**src/rtl/lin_reg_pkg.sv**
```systemverilog
// Shared definitions for the sequential linear-regression engine.
//   state_t      : engine FSM states (ST_IDLE, ST_MAC, ST_DONE)
//   DEF_*        : default parameter values
//   coef_addr_w  : coefficient address width for a given feature count
package lin_reg_pkg;

  typedef enum logic [1:0] {
    ST_IDLE = 2'd0,
    ST_MAC  = 2'd1,
    ST_DONE = 2'd2
  } state_t;

  localparam int unsigned DEF_N_FEAT = 4;
  localparam int unsigned DEF_FEAT_W = 16;
  localparam int unsigned DEF_COEF_W = 16;
  localparam int unsigned DEF_ACC_W  = 32;

  // Address 0 is the bias, 1..n_feat are the slopes.
  function automatic int unsigned coef_addr_w(input int unsigned n_feat);
    return $clog2(n_feat + 1);
  endfunction

endpackage

```
**src/rtl/lin_reg_mac_unit.sv**
```systemverilog
// Combinational multiply-accumulate step: sum = acc + feat*coef (unsigned).
// Config macro: LIN_REG_SAT_EN -- when defined, sum clamps to all-ones on
// overflow; otherwise it wraps modulo 2^ACC_W.
// Ports:
//   acc  in  ACC_W   running accumulator
//   feat in  FEAT_W  feature operand
//   coef in  COEF_W  slope operand
//   sum  out ACC_W   updated accumulator
//   ovf  out 1       carry out of ACC_W bits (product bits above ACC_W included)
module lin_reg_mac_unit
  import lin_reg_pkg::*;
#(
  parameter int unsigned FEAT_W = DEF_FEAT_W,
  parameter int unsigned COEF_W = DEF_COEF_W,
  parameter int unsigned ACC_W  = DEF_ACC_W
) (
  input  logic [ACC_W-1:0]  acc,
  input  logic [FEAT_W-1:0] feat,
  input  logic [COEF_W-1:0] coef,
  output logic [ACC_W-1:0]  sum,
  output logic              ovf
);

  localparam int unsigned PROD_W = FEAT_W + COEF_W;
  // Wide enough to hold acc + product without losing any bit above ACC_W.
  localparam int unsigned WIDE_W = ((PROD_W > ACC_W) ? PROD_W : ACC_W) + 1;

  logic [PROD_W-1:0] prod;
  logic [WIDE_W-1:0] wide;

  always_comb begin
    prod = PROD_W'(feat) * PROD_W'(coef);
    wide = WIDE_W'(acc) + WIDE_W'(prod);
    ovf  = |wide[WIDE_W-1:ACC_W];
`ifdef LIN_REG_SAT_EN
    sum  = ovf ? '1 : wide[ACC_W-1:0];
`else
    sum  = wide[ACC_W-1:0];
`endif
  end

endmodule

```
**src/rtl/lin_reg_seq.sv**
```systemverilog
// Sequential linear-regression engine: pred = theta0 + sum(theta[k]*x[k-1]).
// One shared MAC datapath is stepped once per feature by an IDLE->MAC->DONE FSM.
// Config macro: LIN_REG_SAT_EN (saturating accumulate, see lin_reg_mac_unit).
// Ports:
//   clk, rst            clock; asynchronous active-high reset
//   in_valid/in_ready   sample handshake; in_feat packs feature i at [i*FEAT_W +: FEAT_W]
//   coef_we/addr/data   coefficient write (addr 0 = bias, k = slope of feature k-1), IDLE only
//   out_valid/out_ready prediction handshake; out_pred result, out_ovf sticky overflow
module lin_reg_seq
  import lin_reg_pkg::*;
#(
  parameter int unsigned N_FEAT = DEF_N_FEAT,
  parameter int unsigned FEAT_W = DEF_FEAT_W,
  parameter int unsigned COEF_W = DEF_COEF_W,
  parameter int unsigned ACC_W  = DEF_ACC_W
) (
  input  logic                                clk,
  input  logic                                rst,
  input  logic                                in_valid,
  output logic                                in_ready,
  input  logic [N_FEAT*FEAT_W-1:0]            in_feat,
  input  logic                                coef_we,
  input  logic [coef_addr_w(N_FEAT)-1:0]      coef_addr,
  input  logic [ACC_W-1:0]                    coef_data,
  output logic                                out_valid,
  input  logic                                out_ready,
  output logic [ACC_W-1:0]                    out_pred,
  output logic                                out_ovf
);

  localparam int unsigned ADDR_W = coef_addr_w(N_FEAT);

  state_t state, state_nxt;

  logic [ACC_W-1:0]  bias;
  logic [COEF_W-1:0] slope [N_FEAT];
  logic [FEAT_W-1:0] feat  [N_FEAT];
  logic [ACC_W-1:0]  acc;
  logic [ADDR_W-1:0] idx;
  logic              ovf;

  logic              accept;
  logic              last_step;
  logic [FEAT_W-1:0] cur_feat;
  logic [COEF_W-1:0] cur_coef;
  logic [ACC_W-1:0]  mac_sum;
  logic              mac_ovf;

  always_ff @(posedge clk or posedge rst) begin
    if (rst) state <= ST_IDLE;
    else     state <= state_nxt;
  end

  always_comb begin
    state_nxt = state;
    in_ready  = 1'b0;
    out_valid = 1'b0;
    accept    = 1'b0;
    last_step = 1'b0;
    case (state)
      ST_IDLE: begin
        // A pending coefficient write blocks acceptance so the sample always
        // sees a settled coefficient set.
        in_ready = !coef_we && !rst;
        accept   = in_valid && in_ready;
        if (accept) state_nxt = ST_MAC;
      end
      ST_MAC: begin
        last_step = (idx == ADDR_W'(N_FEAT - 1));
        if (last_step) state_nxt = ST_DONE;
      end
      ST_DONE: begin
        out_valid = 1'b1;
        if (out_ready) state_nxt = ST_IDLE;
      end
      default: state_nxt = ST_IDLE;
    endcase
  end

  // Operand select by compare rather than direct indexing keeps the index
  // width independent of the array size.
  always_comb begin
    cur_feat = '0;
    cur_coef = '0;
    for (int unsigned i = 0; i < N_FEAT; i++) begin
      if (idx == ADDR_W'(i)) begin
        cur_feat = feat[i];
        cur_coef = slope[i];
      end
    end
  end

  lin_reg_mac_unit #(
    .FEAT_W (FEAT_W),
    .COEF_W (COEF_W),
    .ACC_W  (ACC_W)
  ) u_mac (
    .acc  (acc),
    .feat (cur_feat),
    .coef (cur_coef),
    .sum  (mac_sum),
    .ovf  (mac_ovf)
  );

  always_ff @(posedge clk or posedge rst) begin
    if (rst) begin
      bias <= '0;
      for (int unsigned i = 0; i < N_FEAT; i++) begin
        slope[i] <= '0;
        feat[i]  <= '0;
      end
      acc <= '0;
      idx <= '0;
      ovf <= 1'b0;
    end else begin
      // Addresses above N_FEAT match no register and are dropped.
      if (state == ST_IDLE && coef_we) begin
        if (coef_addr == '0) bias <= coef_data;
        for (int unsigned i = 0; i < N_FEAT; i++) begin
          if (coef_addr == ADDR_W'(i + 1)) slope[i] <= coef_data[COEF_W-1:0];
        end
      end
      if (accept) begin
        for (int unsigned i = 0; i < N_FEAT; i++) begin
          feat[i] <= in_feat[i*FEAT_W +: FEAT_W];
        end
        acc <= bias;
        idx <= '0;
        ovf <= 1'b0;
      end
      if (state == ST_MAC) begin
        acc <= mac_sum;
        ovf <= ovf | mac_ovf;
        idx <= last_step ? '0 : idx + ADDR_W'(1);
      end
    end
  end

  assign out_pred = acc;
  assign out_ovf  = ovf;

endmodule

```
**config.mk**
```make
export PLATFORM = ihp-sg13g2
export DESIGN_NAME = lin_reg_seq
export DESIGN_NICKNAME = d
export VERILOG_FILES = /design/src/rtl/lin_reg_pkg.sv /design/src/rtl/lin_reg_mac_unit.sv /design/src/rtl/lin_reg_seq.sv
export SDC_FILE = /design/constraint.sdc
export NUM_CORES = 1
export LEC_CHECK = 0
export ABC_AREA = 0
export BUFFER_PORTS_ARGS = -buffer_cell sg13g2_buf_2
export CAP_MARGIN = 25
export CORE_MARGIN = 35
export CORE_UTILIZATION = 45
export CTS_CLUSTER_SIZE = 7
export DETAILED_ROUTE_END_ITERATION = 16
export GPL_TIMING_DRIVEN = 0
export SYNTH_ARGS = -nofsm -noshare
export SYNTH_HDL_FRONTEND = slang
export SYNTH_HIERARCHICAL = 1
export SYNTH_SLANG_ARGS = --single-unit
export TNS_END_PERCENT = 5
```
**constraint.sdc**
```tcl
create_clock -name clk -period 13.75 [get_ports clk]
set_input_delay 2.75 -clock clk [delete_from_list [all_inputs] [get_ports clk]]
set_output_delay 2.75 -clock clk [all_outputs]
set_load 0.05 [all_outputs]
```
* Word level (Yosys, flattened, before mapping)
Index checks and enable logic that the tools add are counted.
Cells by class: $add $sub $neg 2, multiply operators 1, eq/ne operators 12, multiplexer cells 23, bitwise logic cells 1, reductions and logical operators 15
Operators by type and width (count):
- 16-bit two-way mux | 8
- 32-bit two-way mux | 2
- 32-bit by 32-bit adder with 33-bit output | 1
- 16-bit by 16-bit multiplier with 32-bit output | 1
- 3-bit by 2-bit == test with 1-bit output (second input constant) | 4
- 2-bit AND reduction | 5
- 3-bit two-way mux | 3
- 3-bit by 1-bit == test with 1-bit output (second input constant) | 2
- 3-bit zero test | 2
- 1-bit two-way mux | 6
- 2-bit two-way mux | 3
- 2-bit != test (second input constant) | 3
- 2-bit one-hot mux with 3 select lines | 1
- 3-bit by 1-bit adder with 3-bit output (second input constant) | 1
- 3-bit == test (second input constant) | 1
- 1-bit logical AND | 3
- 3-bit AND reduction | 1
- 2-bit by 1-bit == test with 1-bit output (second input constant) | 1
- 2-bit == test (second input constant) | 1
- 1-bit zero test | 2
- 2-bit zero test | 1
- 2-bit nonzero test | 1
- 1-bit bitwise OR | 1
Storage, ports and cells: flip-flop bits (word level) 198, bits of input ports 104, output and inout bits 35, logic and storage cells 67

* Longest topological paths before layout
Gate-level depths: netlist of run 1.
word-level depth 9, gate-level depth with buffers 40, depth with buffers taken out 28

* Cells and area by module
The synthesis of run 1 kept the hierarchy.
By module, submodules not included:
- lin_reg_mac_unit | times used 1, cells each 2313, area an instance 24468.2 um^2, seq. area each 0.0 um^2
- lin_reg_seq | times used 1, cells each 632, area an instance 16145.1 um^2, seq. area each 9699.8 um^2

* Least setup slack after synthesis of run 1
OpenSTA, ideal clock, no wires.
kind input to output, start point input port rst, end point output port in_ready, arrival time 3252 ps, data required time 11000 ps, slack 7748 ps, stages 3, path buffers 2, cell sequence nor4_2 buf_2 buf_1
Between the ends: longest elaborated chain between the ends 3
Ends and longest elaborated chain:
- start, declared | line lin_reg_seq.sv:18 | input logic rst,
- 1-bit zero test (no line)
- 1-bit logical AND | line lin_reg_seq.sv:64 | in_ready = !coef_we && !rst;
- 1-bit two-way mux | line lin_reg_seq.sv:60 | case (state)
- end, declared | line lin_reg_seq.sv:20 | output logic in_ready,
Every way passes these cells.

* Worst setup path in the final report of run 1
start point register idx[0], end point register acc[31] (netlist: out_pred[31])
Between the ends: longest elaborated chain between the ends 8, elaborated cells between the ends (all ways) 15, classes of those cells add/sub: 1; mul: 1; eq/ne: 3; mux: 9; reduce/logical: 1
Ends and longest elaborated chain:
- start, declared | line lin_reg_seq.sv:39 | logic [ADDR_W-1:0] idx;
- start signal, assigned | line lin_reg_seq.sv:134 | idx <= last_step ? '0 : idx + ADDR_W'(1);
- 3-bit zero test | line lin_reg_seq.sv:86 | if (idx == ADDR_W'(i)) begin
- 16-bit two-way mux (3 in a row) | line lin_reg_seq.sv:86
- 16-bit two-way mux * | line lin_reg_seq.sv:86
- net cur_coef[5] | line lin_reg_seq.sv:45 | logic [COEF_W-1:0] cur_coef;
- 16-bit by 16-bit multiplier with 32-bit output * | line lin_reg_mac_unit.sv:32 | prod = PROD_W'(feat) * PROD_W'(coef);
- 32-bit by 32-bit adder with 33-bit output * | line lin_reg_mac_unit.sv:33 | wide = WIDE_W'(acc) + WIDE_W'(prod);
- net mac_sum[31] | line lin_reg_seq.sv:46 | logic [ACC_W-1:0] mac_sum;
- 32-bit two-way mux * | line lin_reg_seq.sv:131 | if (state == ST_MAC) begin
- end signal, assigned | line lin_reg_seq.sv:127 | acc <= bias;
- end signal, assigned | line lin_reg_seq.sv:132 | acc <= mac_sum;
- end, declared | line lin_reg_seq.sv:38 | logic [ACC_W-1:0] acc;
The timed path passes the listed nets; every way through them passes the cells marked *. A chain may end at the register's enable or synchronous reset.

==> results of run 1 <==
## path summary, 6_finish.rpt
check,cells past startpoint,startpoint,to
setup / recovery,39,idx[0],out_pred[31]
setup reg to reg,39,idx[0],out_pred[31]
max in group asynchronous,6,rst,slope[21]
hold / removal,2,out_pred[0],out_pred[0]
hold reg to reg,2,out_pred[0],out_pred[0]
min in group asynchronous,2,rst,out_pred[9]
## cell families (layout without fill, tap and decap cells)
group	count (synthesis)	count (layout)	synth area share
AND/OR/NAND/NOR	1057	1057	0.224
AO/OA/AOI/OAI	595	595	0.146
XOR/XNOR	504	504	0.180
buffers and inverters	388	744	0.104
multiplexers	203	203	0.106
flip-flops	198	198	0.239
## flip-flops by register name (all words and copies together), names as in the netlist
register / flops
idx: 3
out_pred: 32
bias: 32
slope: 64
state: 2
out_ovf: 1
feat: 64
## through the flow
| stage | instances | area (um^2) | utilization |
|---|---|---|---|
| floorplan | 2945 | 40600 | - |
| global placement | 3082 | 41900 | 0.473 |
| detailed placement | 3246 | 43100 | 0.487 |
| CTS | 3301 | 45300 | 0.512 |
| global route | 3301 | 45300 | 0.512 |
| finish | 3301 | 45300 | 0.512 |
## metal layers
| metal | vias to the layer above | GRT usage | routed length, um |
|---|---|---|---|
| Metal1 | 10802 | - | - |
| Metal4 | 37 | 0.00881 | 7180 |
| Metal3 | 950 | 0.150 | 44400 |
| Metal5 | - | 0 | 254 |
| Metal2 | 9985 | 0.225 | 50300 |
## synth_stat cells, types with 2 or more instances
cell,number
nand3_1,47
and4_1,10
o21ai_1,248
inv_1,106
or4_1,3
a21oi_1,163
nand4_1,63
and3_2,3
a21oi_2,2
nand2_2,10
nand2_1,385
nor4_2,6
mux4_1,32
buf_1,120
a22oi_1,100
a21o_1,57
nor2_1,145
buf_4,42
nor3_1,42
nand2b_1,58
a221oi_1,25
dfrbpq_1,198
buf_2,67
nor2b_1,60
or2_1,72
nor4_1,13
nand3b_1,7
and3_1,18
buf_8,38
xnor2_1,382
or3_1,15
mux2_1,171
buf_16,15
xor2_1,122
and2_1,96
## critical path, delay by kind of cell (launching register included)
family | cells | cell delay [ps]
AND/OR/NAND/NOR | 5 | 660
multiplexers | 2 | 490
buffers and inverters | 12 | 2460
flip-flops | 1 | 170
AO/OA/AOI/OAI | 14 | 2280
XOR/XNOR | 6 | 1090
## layout make-up
class	instances	area, um^2	share of cell area
multi-input combinational	2359	26700	0.589
sequential	198	9700	0.214
buffer	282	3670	0.0809
timing repair buffer	301	2430	0.0537
clock buffer	49	2220	0.0491
inverter	106	577	0.0127
clock inverter	6	32.7	0.000721
==> summary.md, run 1 <==
| Metric | Value |
|---|---|
| Largest stage delay on the critical path | 390 ps |
| Area growth syn-to-layout | 11.5% |
| Layout Nets | 3401 |
| Cts-stage hold buffer count | 0 |
| Initial Util | 0.459 |
| CTS buffer count | 49 |
| Sequential element share of the synthesized area | 0.239 |
| Synth top area share | 0.239 |
| Routed Antenna Nets | 0 |
| CP Data Arrival Time | 7460 ps |
| DR DRC count | 0 |
| CTS resizes | 0 |
| Wire per inst | 30.9 um |
| Clk_skew | 18.3 ps |
| Synthesized area | 40600 um^2 |
| Ys flop type | dfrbpq_1 |
| First-pass GRT wire length | 152000 um |
| Commonest non-fill, non-tap cell in the layout | nand2_1 |
| H-tree depth | 5 |
| Crit end category | flop |
| TritonRoute pass-1 iters | 5 |
| Most frequent cells in the layout | 385 x nand2_1, 382 x xnor2_1, 284 x buf_1 |
| CP Data Required Time | 13930 ps |
| Slew headroom | 0.807 |
| Largest cells by area after synthesis | dfrbpq_1 24%, xnor2_1 14%, mux2_1 7.6% |
| RSZ-0062 raised after global routing | no |
| Syn_area_per_cell | 13.8 um^2 |
| Fmax | 0.137 GHz |
| DIE AREA | 137000 um^2 |
| Die Y | 370 um |
| Accumulated negative setup slack | 0 ps |
| Tot GR Track Use | 0.0942 |
| Max Cap Violations | 0 |
| Max-fanout violation count | 1 |
| Status | finished, violations left |
| Final min period | 7280 ps |
| Synth Net Count | 3049 |
| Clk buf depth | 3 |
| Reg2Reg Setup Slack | 6470 ps |
| Yosys warning count | 4 |
| Initial antenna violation count | 0 |
| CTS tree | done |
| Clk root buf | buf_16 |
| IO Pins | 139 |
| Port buffer count | 137 |
| Netlist cell types | 39 |
| Slew Limit Fails | 0 |
| Detailed placer's ending HPWL | 85600 um |
| Dpl ws | 6430 ps |
| Setup Viol. Count Final | 0 |
| CP Launch Type | flop |
| Setup WS post-layout | 6470 ps |
| Fin crit share | 0.529 |
| WS Path Type | flop to flop |
| Post-DR vias/cell | 6.60 |
| Layout cell share with drive strength beyond 1 | 0.113 |
| Worst-Skew Late Latency | 310 ps |
| Tapcells | 0 |
| Seq cells post-synth | 198 |
| HP Class | flop to flop |
| Number of global-route vias before repair | 21193 |
| Clock slew at reported path FFs | 20 ps |
| Final hold vios | 0 |
| Worst-Margin Slew | 485 ps |
| WHS | 308 ps |
| Slowest-stage cell, CP | buf_1 |
| Largest net degree at the start of global routing | 17 |
| Final wirelength | 102000 um |
| GPL Wtd Cong | 0.559 |
| Fillcell total | 5108 |
| Core area | 88500 um^2 |
| Total gr overflow | 0 |
| Detailed Route Iter0 Violations | 1497 |
| Die width | 370 um |
| Ant. Diodes | 0 |
| Post CTS Setup Buffer Count | 0 |
| Row Count | 78 |
| Failing checks | max-fanout violations |
| Crit Path Max Fanout | 8 |
| Mapped Cells | 2945 |
| Yosys top cell by area | dfrbpq_1 |
| DR vias | 21774 |
| Sinks on Clock Net | 198 |
Power of run 1 is not shown: default switching activity piles up to over one toggle a cycle in this logic, so the estimate is an artifact.
==> run 2, diff against run 1 <==
Settings changed: ABC_AREA 0 to 1.
Clock period 13.75 ns to 5.8 ns, I/O delays scaled along.
==> run 2 against run 1 <==
- the flow still finishes with violations (max-fanout violations)
- non-clock buffer count down 175
- clock skew up 11 ps
- global-route usage down 0.25 points
- sequential share of layout area up 2.7 points
- clock-buffer cell count unchanged
- synthesized area down 12%
- cell count down 2.3%
- worst setup slack worse by 6000 ps
- core utilization up 0.49 points
- via count down 13%
- critical path type unchanged
- critical endpoint unchanged
- largest cell class unchanged
==> summary.md, run 2 <==
| Metric | Value |
|---|---|
| Crit end category | flop |
| Sinks on Clock Net | 198 (unchanged) |
| Slowest-stage cell, CP | nand4_1 |
| Synth top area share | 0.271 (+0.0326) |
| Fillcell total | 4645 (-9.1%) |
| Commonest non-fill, non-tap cell in the layout | nand2_1 |
| CP Launch Type | flop |
| Sequential element share of the synthesized area | 0.271 (+0.0326) |
| Detailed placer's ending HPWL | 74100 um (-13%) |
| RSZ-0062 raised after global routing | no |
| Area growth syn-to-layout | 12.5% |
| Clock slew at reported path FFs | 20 ps (about the same) |
| Top Registers | feat (64), slope (64) |
| H-tree depth | 5 (unchanged) |
| Yosys warning count | 4 (unchanged) |
| Die width | 352 um (-5.0%) |
| Yosys top cell by area | dfrbpq_1 |
| Critical R2R Capture | out_pred[31] |
| Layout Nets | 3326 (-2.2%) |
| Status | finished, violations left |
| Worst-Skew Late Latency | 310 ps (about the same) |
| Hold path startpoint | slope[25] |
| Reg2Reg Depth | 49 (+26%) |
| Max-fanout violation count | 1 (unchanged) |
| Cts-stage hold buffer count | 0 (unchanged) |
| DR vias | 18993 (-13%) |
| Crit-path most repeated cell | nand2_2 |
| Clk root buf | buf_16 |
| Syn_area_per_cell | 12.3 um^2 (-11%) |
| Fmax | 0.188 GHz (+37%) |
| HP Class | flop to flop |
| Max Cap Violations | 0 (unchanged) |
| Synthesized area | 35700 um^2 (-12%) |
| Slew headroom | 0.838 (+0.0311) |
| Ant. Diodes | 0 (unchanged) |
| WS Path Type | flop to flop |
| Dpl ws | 486 ps (-5940 ps) |
| Finished Core Util | 0.517 (+0.00487) |
| IO Pins | 139 (unchanged) |
| Netlist cell types | 32 (-18%) |
| Crit Path Max Fanout | 8 (unchanged) |
| Setup Viol. Count Final | 0 (unchanged) |
| Clk_skew | 28.9 ps (+10.6 ps) |
| GPL Wtd Cong | 0.527 (-5.7%) |
| Detailed Route Iter0 Violations | 952 (-36%) |
| CP Data Arrival Time | 5510 ps (-1950 ps) |
| Most frequent cells in the layout | 674 x nand2_1, 292 x inv_1, 252 x xnor2_1 |
| Post-synth top cells | 674 x nand2_1, 286 x inv_1, 252 x xnor2_1, 213 x xor2_1, 198 x dfrbpq_1 |
| Initial antenna violation count | 0 (unchanged) |
| TritonRoute pass-1 iters | 5 (unchanged) |
| Reg2reg start | idx[0] |
| Ys flop type | dfrbpq_1 |
| CTS buffer count | 49 (unchanged) |
| Final min period | 5330 ps (-1950 ps) |
| First-pass GRT wire length | 131000 um (-14%) |
| Tapcells | 0 (unchanged) |
| Hold path depth | 2 (unchanged) |
| Port buffer count | 137 (unchanged) |
| Initial Util | 0.460 (+0.000533) |
| Routed Antenna Nets | 0 (unchanged) |
| Largest net degree at the start of global routing | 17 (unchanged) |
| Number of global-route vias before repair | 18981 (-10%) |
| Post-DR vias/cell | 5.89 (-11%) |
| Reg2Reg Setup Slack | 470 ps (-6000 ps) |
| Failing checks | max-fanout violations |
| Largest cells by area after synthesis | dfrbpq_1 27%, nand2_1 14%, xnor2_1 10% |
| Total gr overflow | 0 (unchanged) |
| Row Count | 73 (-6.4%) |
| Wire per inst | 27.2 um (-12%) |
| Hold EP | slope[25] |
| DR DRC count | 0 (unchanged) |
| Die Y | 352 um (-5.0%) |
| Fin crit share | 0.919 (+0.390) |
| CP Data Required Time | 5980 ps (-7950 ps) |
| Final hold vios | 0 (unchanged) |
| Final wirelength | 87900 um (-14%) |
| DIE AREA | 124000 um^2 (-9.8%) |
| Setup WS post-layout | 469 ps (-6000 ps) |
| Slew Limit Fails | 0 (unchanged) |
| CTS tree | done |
| Core area | 77700 um^2 (-12%) |
| Largest stage delay on the critical path | 350 ps (-40 ps) |
| Mapped Cells | 2902 (-1.5%) |
| Clk buf depth | 3 (unchanged) |
| Layout cell share with drive strength beyond 1 | 0.139 (+0.0259) |
| Worst-Margin Slew | 406 ps (-78.0 ps) |
| Tot GR Track Use | 0.0916 (-0.00255) |
| Most frequent cell after synthesis | nand2_1 |
| Seq cells post-synth | 198 (unchanged) |
| Synth Net Count | 3006 (-1.4%) |
run 2: kinds of logic after synthesis:
| group | Yosys count | share of synthesized area |
|---|---|---|
| AND/OR/NAND/NOR | 1366 | 0.312 |
| AO/OA/AOI/OAI | 442 | 0.118 |
| flip-flops | 198 | 0.271 |
| XOR/XNOR | 465 | 0.189 |
| buffers and inverters | 431 | 0.109 |
run 2: metal layers:
metal	global-route usage	up-vias	wire length (um)
Metal2	0.205	8612	41500
Metal1	-	9897	-
Metal3	0.163	482	42800
Metal5	0	-	18
Metal4	0.00208	2	3550
run 2: layout make-up:
cell class	instances	area, um^2	area share
inverters	292	1600	0.0399
plain buffers	139	2300	0.0573
clock inverters	6	32.7	0.000812
clock buffers	49	2220	0.0553
flip-flops and latches	198	9700	0.241
multi-input cells	2273	22100	0.551
repair buffers	269	2200	0.0548
run 2: worst max path at each step:
stage	start	endpoint	slack, ps
2_1_floorplan	rst	bias[0]	1070
3_3_place_gp	rst	out_pred[8]	-400
3_5_place_dp	idx[0]	out_ovf	490
4_1_cts	idx[0]	out_ovf	470
5_1_grt	idx[0]	out_pred[31]	2
6_report	idx[0]	out_pred[31]	470
run 2: timing repair:
action	in CTS	in global routing
setup buffers	0	3
endpoints found under the setup margin	0	2
resized for setup	0	0
run 2: stage by stage:
stage | TNS, ps | area [um^2] | instances | hold WS (ps)
after global routing | 0 | 40200 | 3226 | 295
final | 0 | 40200 | 3226 | 287
after global placement | -65750 | 37000 | 3039 | 278
after floorplan | 0 | 35700 | 2902 | 265
after detailed placement | 0 | 37900 | 3168 | 281
after CTS | 0 | 40200 | 3223 | 289
run 2: worst max-delay path, delay by kind of cell (launching register included):
| kind | cells | cell delay [ps] |
|---|---|---|
| flops | 1 | 180 |
| simple gates | 28 | 2050 |
| xor+xnor | 11 | 1790 |
| compound gates | 1 | 170 |
| buf+inv | 9 | 1020 |
Power of run 2 is left out for the same reason.
==> run 3, diff against run 2 <==
==> constraint.sdc (replaced) <==
create_clock -name clk -period 5.8 [get_ports clk]
set_input_delay 0 -clock clk [delete_from_list [all_inputs] [get_ports clk]]
set_output_delay 0 -clock clk [all_outputs]
set_load 0.05 [all_outputs]
==> run 3 against run 2 <==
- the run still ends with max-fanout violations unresolved
- wire length increased by 2.2%
- clock skew barely moved
- flip-flop and latch count unchanged
- core utilization up 2.3 points
- cell count up 3.4%
- first-iteration DRC count grew 5.0%
- worst hold slack got worse by 54 ps
- fmax is 0.59% higher
- non-clock buffer count is 109 higher
- global-route usage grew 0.18 points
- die area is the same
==> summary.md, run 3 (same netlist as run 2, synthesis figures left out) <==
| Metric | Value |
|---|---|
| DR vias | 19551 (+2.9%) |
| Clk root buf | buf_16 |
| CP Data Required Time | 5980 ps (about the same) |
| Slew Limit Fails | 0 (unchanged) |
| RSZ-0062 raised after global routing | no |
| Crit end category | flop |
| DIE AREA | 124000 um^2 (unchanged) |
| Crit-path most repeated cell | nand2_2 |
| WS Path Type | flop to flop |
| Clk_skew | 28.9 ps (-0.00180 ps) |
| Final min period | 5300 ps (-31.4 ps) |
| Port buffer count | 137 (unchanged) |
| Die width | 352 um (unchanged) |
| Layout cell share with drive strength beyond 1 | 0.134 (-0.00454) |
| CP Launch Type | flop |
| Tapcells | 0 (unchanged) |
| Initial Util | 0.460 (unchanged) |
| HP Class | input port to flop |
| Detailed Route Iter0 Violations | 1000 (+5.0%) |
| Fin crit share | 0.914 (-0.00542) |
| Row Count | 73 (unchanged) |
| First-pass GRT wire length | 134000 um (+2.4%) |
| H-tree depth | 5 (unchanged) |
| Slowest-stage cell, CP | nand4_1 |
| Register Area | 9700 um^2 (unchanged) |
| WP buf/inv | 7 (-2) |
| Clk buf depth | 3 (unchanged) |
| Setup Viol. Count Final | 0 (unchanged) |
| CP Data Arrival Time | 5480 ps (-30 ps) |
| Detailed placer's ending HPWL | 74100 um (unchanged) |
| Worst-Margin Slew | 396 ps (-10.7 ps) |
| Reg2reg start | idx[0] |
| DR DRC count | 0 (unchanged) |
| Reg2Reg Setup Slack | 500 ps (+30 ps) |
| Area of the multi-input gates | 22100 um^2 (unchanged) |
| Sinks on Clock Net | 198 (unchanged) |
| Fmax | 0.189 GHz (+0.59%) |
| IO Pins | 139 (unchanged) |
| Largest net degree at the start of global routing | 17 (unchanged) |
| Hold path startpoint | coef_data[29] |
| Tot GR Track Use | 0.0934 (+0.00176) |
| Die Y | 352 um (unchanged) |
| Core area | 77700 um^2 (unchanged) |
| Routed Antenna Nets | 0 (unchanged) |
| Worst-Skew Late Latency | 310 ps (about the same) |
| CTS tree | done |
| Ant. Diodes | 0 (unchanged) |
| CTS resizes | 0 (unchanged) |
| GPL Wtd Cong | 0.527 (unchanged) |
| TritonRoute pass-1 iters | 5 (unchanged) |
| Most frequent cells in the layout | 674 x nand2_1, 292 x inv_1, 252 x xnor2_1 |
| Wire per inst | 26.9 um (-1.1%) |
| Final wirelength | 89800 um (+2.2%) |
| Reg2Reg Depth | 47 (-4.1%) |
| Area growth syn-to-layout | 17.5% |
| WL Metal4 | 3470 um (-2.2%) |
| Commonest non-fill, non-tap cell in the layout | nand2_1 |
| WHS | 233 ps (-54.3 ps) |
| Final hold vios | 0 (unchanged) |
| Initial antenna violation count | 0 (unchanged) |
| Metal3 Wirelength | 42800 um (about the same) |
| Layout Nets | 3435 (+3.3%) |
| Critical R2R Capture | out_pred[31] |
| Top Registers | feat (64), slope (64) |
| Largest stage delay on the critical path | 320 ps (-30 ps) |
| Max Cap Violations | 0 (unchanged) |
| Hold path depth | 4 (+2) |
| Post-DR vias/cell | 5.86 (-0.43%) |
| Fillcell total | 4475 (-3.7%) |
| Accumulated negative setup slack | 0 ps (unchanged) |
| Number of global-route vias before repair | 19470 (+2.6%) |
| Failing checks | max-fanout violations |
| Total gr overflow | 0 (unchanged) |
| Hold EP | bias[29] |
| Max-fanout violation count | 1 (unchanged) |
| CTS buffer count | 49 (unchanged) |
| Cell family with most CP delay | simple AND/OR/NAND/NOR gates |
| Slew headroom | 0.842 (+0.00427) |
| Status | finished, violations left |
| Crit Path Max Fanout | 8 (unchanged) |
| WL Metal2 | 43500 um (+4.8%) |
| Clock slew at reported path FFs | 20 ps (about the same) |
## run 3: layer usage
layer,GRT usage,up-vias,share of wire
Metal1,-,10107,-
Metal2,0.212,8905,0.48
Metal3,0.164,528,0.48
Metal4,0.00208,11,0.039
Metal5,0,-,0.00073
## run 3: per-stage QoR
stage,utilization,area (um^2),cells,setup slack (ps)
2_1_floorplan,-,35700,2902,1690
3_5_place_dp,0.488,37900,3168,486
5_1_grt,0.540,42000,3335,2.21
4_1_cts,0.539,41900,3328,472
3_3_place_gp,0.476,37000,3039,759
6_report,0.540,42000,3335,501
## run 3: final cells by class
class / instances / share of cell area
sequential: 198 / 0.231
inverter: 292 / 0.0382
clock inverter: 6 / 0.000778
clock buffer: 49 / 0.0529
timing repair buffer: 378 / 0.0949
multi-input combinational: 2273 / 0.527
buffer: 139 / 0.0549
## run 3: how the worst max path moves through the flow
stage / startpoint / endpoint / slack, ps / cells after the start
after CTS: idx[0] / out_ovf / 470 / 46
after global placement: rst / out_pred[8] / 760 / 2
after global routing: idx[0] / out_pred[31] / 2 / 46
after detailed placement: idx[0] / out_ovf / 490 / 46
after floorplan: idx[0] / out_pred[31] / 1690 / 47
final: idx[0] / out_pred[31] / 500 / 47
## run 3: timing repair
action,CTS,global route
endpoints found under the hold margin,163,10
hold buffers,105,4
endpoints found under the setup margin,0,2
setup buffers,0,3
## run 3: worst reg2reg max path: cells and delay by family (launching register included)
kind / cells / stage delay [ps]
simple gates: 28 / 2090
flops: 1 / 180
xor+xnor: 12 / 1970
buf+inv: 7 / 910
Power of run 3 is left out for the same reason.
